$ cat src/rtl/writeback_unit.sv
// rtl/writeback_unit.sv - register file write-port arbiter: ALU priority, buffered long-path results, optional scoreboard (WB_SCOREBOARD_EN)
module writeback_unit #(
   parameter int DEPTH = 4
) (
   input  logic                     clk,
   input  logic                     rst_n,
   input  logic                     clk_en,
   input  logic                     alu_valid,
   input  logic [4:0]               alu_rd,
   input  logic [31:0]              alu_data,
   input  logic                     mem_valid,
   output logic                     mem_ready,
   input  logic [4:0]               mem_rd,
   input  logic [31:0]              mem_data,
   input  logic                     issue_valid,
   input  logic [4:0]               issue_rd,
   output logic                     rf_we,
   output logic [4:0]               rf_rd_addr,
   output logic [31:0]              rf_din,
   output logic [31:0]              pending,
   output logic [$clog2(DEPTH):0]   fifo_count
);

   localparam int AW = $clog2(DEPTH);
   localparam logic [AW:0] FULL_COUNT = (AW + 1)'(DEPTH);

   logic [4:0]    fifo_rd   [DEPTH];
   logic [31:0]   fifo_data [DEPTH];
   logic [AW-1:0] wr_ptr;
   logic [AW-1:0] rd_ptr;
   logic [AW:0]   count;

   logic          alu_sel;
   logic          push;
   logic          pop;
   logic [4:0]    head_rd;
   logic [31:0]   head_data;

   // ALU to x0 is not a write, so it does not claim the port
   assign alu_sel   = alu_valid && (alu_rd != 5'd0);
   // full check uses the pre-edge count: no push-on-full even while popping
   assign mem_ready = clk_en && (count < FULL_COUNT);
   assign push      = mem_valid && mem_ready;
   // pop only sees entries already stored, so a push is never bypassed
   assign pop       = clk_en && !alu_sel && (count != '0);
   assign head_rd   = fifo_rd[rd_ptr];
   assign head_data = fifo_data[rd_ptr];
   assign fifo_count = count;

   // FIFO storage; contents are don't-care while not counted
   always_ff @(posedge clk) begin
      if (push) begin
         fifo_rd[wr_ptr]   <= mem_rd;
         fifo_data[wr_ptr] <= mem_data;
      end
   end

   // FIFO pointers and occupancy
   always_ff @(posedge clk or negedge rst_n) begin
      if (!rst_n) begin
         wr_ptr <= '0;
         rd_ptr <= '0;
         count  <= '0;
      end else begin
         if (push) wr_ptr <= wr_ptr + 1'b1;
         if (pop)  rd_ptr <= rd_ptr + 1'b1;
         case ({push, pop})
            2'b10:   count <= count + 1'b1;
            2'b01:   count <= count - 1'b1;
            default: count <= count;
         endcase
      end
   end

   // Registered write port; address/data hold when nothing is written
   always_ff @(posedge clk or negedge rst_n) begin
      if (!rst_n) begin
         rf_we      <= 1'b0;
         rf_rd_addr <= '0;
         rf_din     <= '0;
      end else if (clk_en) begin
         if (alu_sel) begin
            rf_we      <= 1'b1;
            rf_rd_addr <= alu_rd;
            rf_din     <= alu_data;
         end else if (pop && (head_rd != 5'd0)) begin
            rf_we      <= 1'b1;
            rf_rd_addr <= head_rd;
            rf_din     <= head_data;
         end else begin
            rf_we      <= 1'b0;
         end
      end
   end

`ifdef WB_SCOREBOARD_EN
   logic [31:0] pend_q;
   logic [31:0] set_mask;
   logic [31:0] clr_mask;

   // issue sets, committed long-path write clears; set applied last so it wins
   always_comb begin
      set_mask = '0;
      clr_mask = '0;
      if (issue_valid && (issue_rd != 5'd0)) set_mask[issue_rd] = 1'b1;
      if (pop && (head_rd != 5'd0))          clr_mask[head_rd]  = 1'b1;
   end

   // Scoreboard state; bit 0 forced to zero
   always_ff @(posedge clk or negedge rst_n) begin
      if (!rst_n) begin
         pend_q <= '0;
      end else if (clk_en) begin
         pend_q <= ((pend_q & ~clr_mask) | set_mask) & 32'hFFFF_FFFE;
      end
   end

   assign pending = pend_q;
`else
   logic unused_issue;
   assign unused_issue = ^{issue_valid, issue_rd};
   assign pending      = 32'h0;
`endif

endmodule

$ cat config.mk
export PLATFORM = asap7
export DESIGN_NAME = writeback_unit
export DESIGN_NICKNAME = d
export VERILOG_FILES = /design/src/rtl/writeback_unit.sv
export SDC_FILE = /design/constraint.sdc
export NUM_CORES = 1
export LEC_CHECK = 0
export ABC_AREA = 1
export CORE_MARGIN = 1.2
export CORE_UTILIZATION = 23
export CORNER = BC
export CTS_BUF_LIST = BUFx8_ASAP7_75t_R
export DETAILED_ROUTE_END_ITERATION = 16
export DONT_BUFFER_PORTS = 1
export PLACE_DENSITY = 0.41
export SYNTH_ARGS = -nofsm -noshare
export SYNTH_HDL_FRONTEND = slang
export SYNTH_SLANG_ARGS = --single-unit
export TNS_END_PERCENT = 20
$ cat constraint.sdc
# times in ps, capacitances in fF
create_clock -name clk -period 510 [get_ports clk]
set_clock_uncertainty 5 [all_clocks]
set_input_delay 25.5 -clock clk [delete_from_list [all_inputs] [get_ports clk]]
set_output_delay 25.5 -clock clk [all_outputs]
set_load 3 [all_outputs]
==> metrics.txt, run 1 <==
status finished clean; total CTS buffers 17; count of final setup violators 0; Worst Setup Path Type reg -> reg; worst vdd ir 3860 µV; # diodes 0; YS warnings 1; DP Cell Count 1284; DRC Markers 0; gr ovfl total 0; Final Max Slew Viols 0; final hold vios 0; TritonRoute pass-1 iters 3; Clock Sinks 193; crit path cell chain BUFx3, OAI21x1, NOR2x1, NOR2x2, NOR2x1, NAND2x1, OAI21x1, BUFx6f, NAND3x2, NAND2x2; syn_area_per_cell 0.138 µm²; IO Port Bufs 0; fmax 2960 MHz; final wirelength 3.57 mm; register area share after synthesis 0.407; CP peak stage delay 71 ps; maximum buffer depth of the clock tree 2; Post-DRT Antenna Nets 0; CP delay by family, top buffers and inverters; Rel. slew slack 0.253; Die H 27.8 µm; slowest CP cell BUFx3; WL/cell 2.36 µm; fin crit share 0.661; H-tree lvl count 4; setup TNS 0 ps; Root Buffer BUFx8; DP Wirelength 2.25 mm; FP Rows 93; area delta synth->final 14.1%; die width 27.8 µm; pwr dens 19900 nW/µm²; Initial Util 0.233; 1st-iter DRT viols 121; Power, Total 3.36 mW; top-area cell type share of the netlist area 0.291; most frequent cells in the layout BUFx2 (194), NAND2x1 (187), AO21x1 (171); top post-synthesis cells by area DFFHQNx1 (29%), DFFASRHQNx1 (12%), NAND2x1 (11%); ratio of cells with drive above 1 in the final layout 0.399; CTS-repair resized insts 0; min Tclk post-route 337 ps; Arr. time, crit path 370 ps; fin nets 1349; dominant cell type by area after synthesis DFFHQNx1; mapped cell area 148 µm²; fin cells 1510; Final Wtd Congestion 0.531; CP startpoint kind flop; post-synthesis instance total 1073; Die Footprint 772 µm²; Yosys reg bits 193; setup ws final 173 ps; maxcap violations 0; crit path max fanout 69; Core Footprint 636 µm²; CTS tree done; Place WS 181 ps; vias in the first global route 8860; Worst-path clk slew 17 ps; Pleak 93.7 nW; DR vias 9715; first-pass GRT wire length 5.30 mm; Worst Hold Class in -> async; num ports 159; pin count of the biggest net entering global routing 72; Clock Latency Late Sink 52 ps; Worst setup EP type flop; WP data required 543 ps; Via density 6.43; RSZ-0062 raised after global routing false; Unique masters post-synth 31; commonest non-fill, non-tap cell in the layout BUFx2; Total GRT Usage 0.0561; worst slew pin tran 239 ps; WP buf/inv 2
-- through the flow --
| stage | hold slack [ps] | area, µm² | util |
|---|---|---|---|
| 6_report | 2.72 | 169 | 0.266 |
| 5_1_grt | 0.0480 | 169 | 0.266 |
| 4_1_cts | 0.0460 | 169 | 0.266 |
| 3_5_place_dp | 8.11 | 150 | 0.235 |
| 3_3_place_gp | 9.35 | 150 | 0.235 |
| 2_1_floorplan | 3.60 | 151 | - |
-- synthesized netlist by cell type, drive strengths merged --
cell and instances:
AND2 41, AO21 171, TIELO 1, BUF 110, OR3 4, NAND2 217
DFFHQN 148, AND3 2, OAI21 50, NOR3 2, OR4 1, AOI21 7
OR2 2, DFFASRHQN 45, NOR2 24, XOR2 5, INV 58, OA21 146
NAND3 37, OAI22 1, TIEHI 1
-- registers in the layout (all words and copies together), names as in the netlist --
| register | cells |
|---|---|
| wr_ptr | 2 |
| fifo_count | 3 |
| fifo_rd | 20 |
| rd_ptr | 2 |
| rf_din | 32 |
| rf_rd_addr | 5 |
| rf_we | 1 |
| fifo_data | 128 |
-- cell families (layout without fill, tap and decap cells) --
family,count (synthesis),in the layout,share of synthesized area
compound gates,375,375,0.247
simple gates,330,330,0.255
buf+inv,168,297,0.0847
xor+xnor,5,5,0.00541
other cells,2,77,0.000591
flops,193,193,0.407
-- area by class of cell --
cell class,instances,area (µm²)
Multi-Input combinational cell,710,75.3
Sequential cell,193,60.2
Tie cell,77,3.37
Fill cell,3015,467
Clock inverter,15,2.35
Inverter,58,2.67
Timing Repair Buffer,207,15.3
Tap cell,233,6.79
Clock buffer,17,2.97
-- routing by layer --
metal | global-route usage | routed length [µm]
M2 | 0.144 | 1680
M3 | 0.101 | 1550
M4 | 0.0136 | 202
M5 | 0.0169 | 135
M6 | 0 | 0
M7 | 0 | 0
-- report_power, final --
part / switching [mW] / internal (mW) / total, mW
registers: 0.178 / 1.07 / 1.25
logic: 0.882 / 0.811 / 1.69
clock network: 0.244 / 0.174 / 0.419
-- repair_timing --
item | in CTS | in global routing
setup buffers | 0 | 0
hold endpoints to repair | 234 | 1
hold buffers | 193 | 1
-- worst paths after layout --
kind | from | end | slack, ps | depth (start not counted)
max in group asynchronous | rst_n | rf_din[11] | 445 | 2
min in group clk | alu_data[24] | rf_din[24] | 3 | 5
worst min register to register | fifo_data[0][16] | fifo_data[0][16] | 39 | 2
worst max register to register | rd_ptr[0] | rf_din[25] | 173 | 10
worst max-delay path | rd_ptr[0] | rf_din[25] | 173 | 10
worst min-delay path | rst_n | rf_din[24] | 3 | 2
(Power assumes the default switching activity.)
==> inputs of run 2 (changes only) <==
Settings changed: ABC_AREA 1 to 0, PLACE_DENSITY 0.41 to 0.42.
Clock period 510 ps to 280 ps, I/O delays scaled along.
==> run 2 against run 1 <==
  * Die area decreased by 0.60%
  * Routed wire length increased by 2.5%
  * Sequential share of layout area decreased by 1.8 points
  * Via count increased by 8.0%
  * Utilization increased by 1.6 points
  * Maximum frequency increased by 31%
  * Cell area increased by 5.4%
  * Flip-flop and latch count unchanged
  * Largest cell class unchanged
  * Largest power group unchanged
==> metrics.txt, run 2 <==
FP Rows 93; routed wl M4 197 µm; worst slew pin tran 163 ps; crit path max fanout 42; FILL cells 2985; vias in the first global route 9685; Post-DRT Antenna Nets 0; WP data required 312 ps; Final Max Slew Viols 0; Fin Hold WS 0.605 ps; DR vias 10500; Initial Util 0.232; final hold vios 0; CTS tree done; fraction of registers with async set/reset 0.233; commonest non-fill, non-tap cell in the layout BUFx2; maximum buffer depth of the clock tree 2; worst vdd ir 7040 µV; H-tree lvl count 4; Power, Total 6.30 mW; combinational share of power 0.508; ys flop type DFFHQNx1; Worst Setup Path Type reg -> reg; CP startpoint kind flop; pin count of the biggest net entering global routing 51; RSZ-0062 raised after global routing false; Die H 27.7 µm; synth cell count leaders AO21x1 (180), DFFHQNx1 (148), NOR2x1 (113), INVx1 (112), OA211x2 (103); area of the multi-input gates 70.6 µm²; top post-synthesis cells by area DFFHQNx1 (29%), DFFASRHQNx1 (12%), AO21x1 (11%); fin nets 1500; # diodes 0; Clock Latency Late Sink 52 ps; 1st-iter DRT viols 196; Worst Hold Class in -> async; TritonRoute pass-1 iters 4; final wirelength 3.66 mm; wl on M2 1.75 mm; min Tclk post-route 257 ps; reg2reg start rd_ptr[0]; count of final setup violators 0; IO Port Bufs 0; die width 27.7 µm; fin cells 1661; Total GRT Usage 0.0574; r2r endpoint rf_din[9]; Via density 6.32; r2r worst-path depth 7; fmax 3890 MHz; Unique masters post-synth 33; most frequent cells in the layout BUFx2 (303), AO21x1 (180), DFFHQNx1 (148); switching pwr 2.39 mW; setup TNS 0 ps; Root Buffer BUFx8; dominant cell type by area after synthesis DFFHQNx1; WL/cell 2.20 µm; fin crit share 0.917; Clock Sinks 193; DP Cell Count 1326; M3 wire len 1.59 mm; DP Wirelength 2.42 mm; top flop regs fifo_data (128), rf_din (32), fifo_rd (20); Largest Register fifo_data; Final Wtd Congestion 0.515; Core Footprint 633 µm²; YS warnings 1; DRC Markers 0; pwr dens 35400 nW/µm²; reg-to-reg setup timing slack 23 ps; first-pass GRT wire length 5.48 mm; maxcap violations 0; Yosys reg bits 193; top-area cell type share of the netlist area 0.293; gr ovfl total 0; Die Footprint 767 µm²; max layer used M5; Arr. time, crit path 289 ps; max reg flops 128; internal power 3.91 mW; Flop pwr share 0.370; total CTS buffers 17; Pleak 99.2 nW; ratio of cells with drive above 1 in the final layout 0.415; mapped cell area 147 µm²; Worst setup EP type flop; clock share of power 0.122; status finished clean; num ports 159; Worst-path clk slew 16 ps; syn_area_per_cell 0.133 µm²; post-synthesis instance total 1106; CTS-repair resized insts 0; most numerous cell in the Yosys netlist AO21x1; area delta synth->final 21.1%; switch share 0.379; Rel. slew slack 0.491; register cell area after layout 60.2 µm²; register area share after synthesis 0.409
-- run 2: worst max path at each step --
stage / startpoint / endpoint
after global placement: rd_ptr[0] / rf_din[4]
after detailed placement: rd_ptr[0] / rf_din[27]
after floorplan: rd_ptr[0] / rf_din[10]
after global routing: rd_ptr[0] / rf_din[9]
after CTS: rd_ptr[0] / rf_din[26]
final: rd_ptr[0] / rf_din[9]
-- run 2: worst max-delay path, cell delays in order, from the launching register on --
cell and delay, ps:
DFFASRHQNx1 65, BUFx6f 27, BUFx6f 24, NAND2x1 21, OA211x2 22, OR3x1 17, AO31x2 19, OA211x2 19
-- run 2: power groups by stage --
stage          clock network [mW]  logic (mW)  registers, mW
2_1_floorplan                   0        2.85           2.33
3_3_place_gp                    0        2.88           2.37
3_5_place_dp                    0        2.89           2.37
4_1_cts                     0.793        3.21           2.33
5_1_grt                     0.818        3.38           2.36
6_report                    0.772        3.20           2.33
-- run 2: stage by stage --
stage | utilization | area [µm²] | setup slack (ps)
floorplan | - | 150 | 61.4
global placement | 0.237 | 150 | 32.2
detailed placement | 0.237 | 150 | 30.5
CTS | 0.278 | 176 | 26.5
global route | 0.281 | 178 | 15.1
finish | 0.281 | 178 | 23.2
-- run 2: layout make-up --
type | count | area share
inverters | 114 | 0.0285
well taps | 233 | 0.0381
tie cells | 77 | 0.0189
repair buffers | 340 | 0.148
clock inverters | 14 | 0.0149
flip-flops and latches | 193 | 0.338
multi-input cells | 672 | 0.396
clock buffers | 18 | 0.0177
-- run 2: kinds of logic after synthesis --
family	synth area share
AOI/OAI and AO/OA	0.280
DFF	0.409
buffers and inverters	0.111
and+or+nand+nor	0.192
other	0.000595
xor gates and xnor gates	0.00763
-- run 2: metal layers --
layer | track usage | vias to the layer above
M7 | 0 | -
M6 | 0 | 0
M5 | 0.0198 | 0
M4 | 0.0112 | 95
M3 | 0.104 | 435
M2 | 0.147 | 5742
M1 | - | 4221
-- run 2: repair_timing --
action	4_1_cts	5_1_grt
setup buffers	0	0
hold endpoints to repair	234	15
hold buffers	273	30
==> inputs of run 3 (changes only) <==
Settings changed: CORE_UTILIZATION 23 to 29, PLACE_DENSITY 0.42 to 0.48.
==> run 3 against run 2 <==
  * Non-clock buffer count shrank 4
  * Sequential power is essentially flat
  * Utilization grew 7.0 points
  * Maximum frequency shrank 1.2%
==> metrics.txt, run 3 (synthesis gave the netlist of run 2 again) <==
Core Footprint 497 µm²; total CTS buffers 17; post-route cell area 175 µm²; maximum buffer depth of the clock tree 2; first-pass GRT wire length 5.14 mm; Worst setup EP type flop; Pleak 98.1 nW; placed instance area 147 µm²; Place WS 29.1 ps; CP delay by family, top compound AO/OA/AOI/OAI gates; Rel. slew slack 0.555; status finished clean; FP Rows 82; final wirelength 3.43 mm; IO Port Bufs 0; fin nets 1496; worst vdd ir 10700 µV; postcts setup bufs 0; Arr. time, crit path 292 ps; Root Buffer BUFx8; final hold vios 0; WP buf/inv 2; Worst Setup Path Type reg -> reg; fin cells 1588; WL/cell 2.16 µm; Largest Register fifo_data; r2r endpoint rf_din[22]; Fin Hold WS 5.89 ps; RSZ-0062 raised after global routing false; 1st-iter DRT viols 151; hold_sp alu_valid; hold_buf cts 257; fmax 3850 MHz; Clock Sinks 193; crit path cell chain BUFx6f, BUFx24, NAND2x1, OA211x2, OR3x1, AO31x2, OA211x2; WP data required 312 ps; DP Wirelength 2.22 mm; TritonRoute pass-1 iters 3; commonest non-fill, non-tap cell in the layout BUFx2; Post-DRT Antenna Nets 0; CP Depth 7; most frequent cells in the layout BUFx2 (307), AO21x1 (180), DFFHQNx1 (148); reg-to-reg setup timing slack 20 ps; top flop regs fifo_data (128), rf_din (32), fifo_rd (20); worst slew pin tran 142 ps; Worst-path clk slew 15 ps; CTS-repair resized insts 0; slowest CP cell DFFASRHQNx1; CTS tree done; pin count of the biggest net entering global routing 74; DRC Markers 0; CP startpoint kind flop; num ports 159; Total GRT Usage 0.0661; crit path max fanout 73; Hold EP fifo_count[0]; hold path depth 3; die width 24.9 µm; CP most frequent cell OA211x2; reg2reg start rd_ptr[0]; DP Cell Count 1249; Final Wtd Congestion 0.530; Final Max Slew Viols 0; min Tclk post-route 260 ps; max reg flops 128; # diodes 0; setup TNS 0 ps; vias in the first global route 9356; FILL cells 2481; Worst Hold Class in -> reg; Die Footprint 621 µm²; H-tree lvl count 4; ratio of cells with drive above 1 in the final layout 0.412; Die H 24.9 µm; Initial Util 0.296; Clock Latency Late Sink 51 ps; area delta synth->final 18.6%; maxcap violations 0; gr ovfl total 0; Layout Utilization 0.351; count of final setup violators 0; fin crit share 0.929; CP peak stage delay 43 ps; Power, Total 6.22 mW; DR vias 10500; Via density 6.61; setup ws final 20.0 ps; r2r worst-path depth 7; pwr dens 35600 nW/µm²
## run 3: cell count changes in the layout (fill, tap and decap cells not counted)
cell / previous run / this run
BUFx8: 18 / 19
CKINVDCx6p67: 2 / 0
INVx2: 3 / 2
CKINVDCx8: 2 / 0
INVx1: 112 / 114
INVx5: 4 / 3
BUFx24: 0 / 1
BUFx3: 20 / 19
INVx4: 0 / 3
BUFx2: 303 / 307
INVx6: 1 / 0
BUFx6f: 17 / 9
INVx3: 2 / 3
## run 3: worst max-delay path by stage
| stage | end | start | slack (ps) |
|---|---|---|---|
| 4_1_cts | rf_rd_addr[3] | rd_ptr[0] | 27 |
| 3_3_place_gp | rf_rd_addr[3] | rd_ptr[0] | 30 |
| 3_5_place_dp | rf_rd_addr[3] | rd_ptr[0] | 29 |
| 5_1_grt | rf_rd_addr[3] | rd_ptr[0] | 19 |
| 2_1_floorplan | rf_din[10] | rd_ptr[0] | 61 |
| 6_report | rf_din[22] | rd_ptr[0] | 20 |
## run 3: worst register-to-register path: stages, from the launching register on
cell and delay (ps):
DFFASRHQNx1 43, BUFx6f 22, BUFx24 38, NAND2x1 56
OA211x2 22, OR3x1 19, AO31x2 22, OA211x2 19
## run 3: routing by layer
| layer | wire length, µm | global-route usage | share of wire | vias to the layer above |
|---|---|---|---|---|
| M7 | 0 | 0 | 0 | - |
| M6 | 0 | 0 | 0 | 0 |
| M5 | 116 | 0.0233 | 0.034 | 0 |
| M4 | 229 | 0.0183 | 0.067 | 85 |
| M3 | 1490 | 0.120 | 0.44 | 409 |
| M2 | 1590 | 0.164 | 0.46 | 5788 |
| M1 | - | - | - | 4213 |
## run 3: power breakdown
| group | switching, mW | leakage [nW] | internal (mW) |
|---|---|---|---|
| clock | 0.402 | 3.63 | 0.332 |
| combinational | 1.59 | 66.1 | 1.58 |
| sequential | 0.339 | 28.4 | 1.98 |
## run 3: final cells by class
class	count	area [µm²]	share of cell area
repair buffers	336	25.8	0.148
multi-input cells	672	70.6	0.404
clock inverters	13	1.46	0.00835
tie cells	77	3.37	0.0193
flip-flops and latches	193	60.2	0.345
well taps	164	4.78	0.0274
clock buffers	19	3.32	0.0190
inverters	114	5.07	0.0291
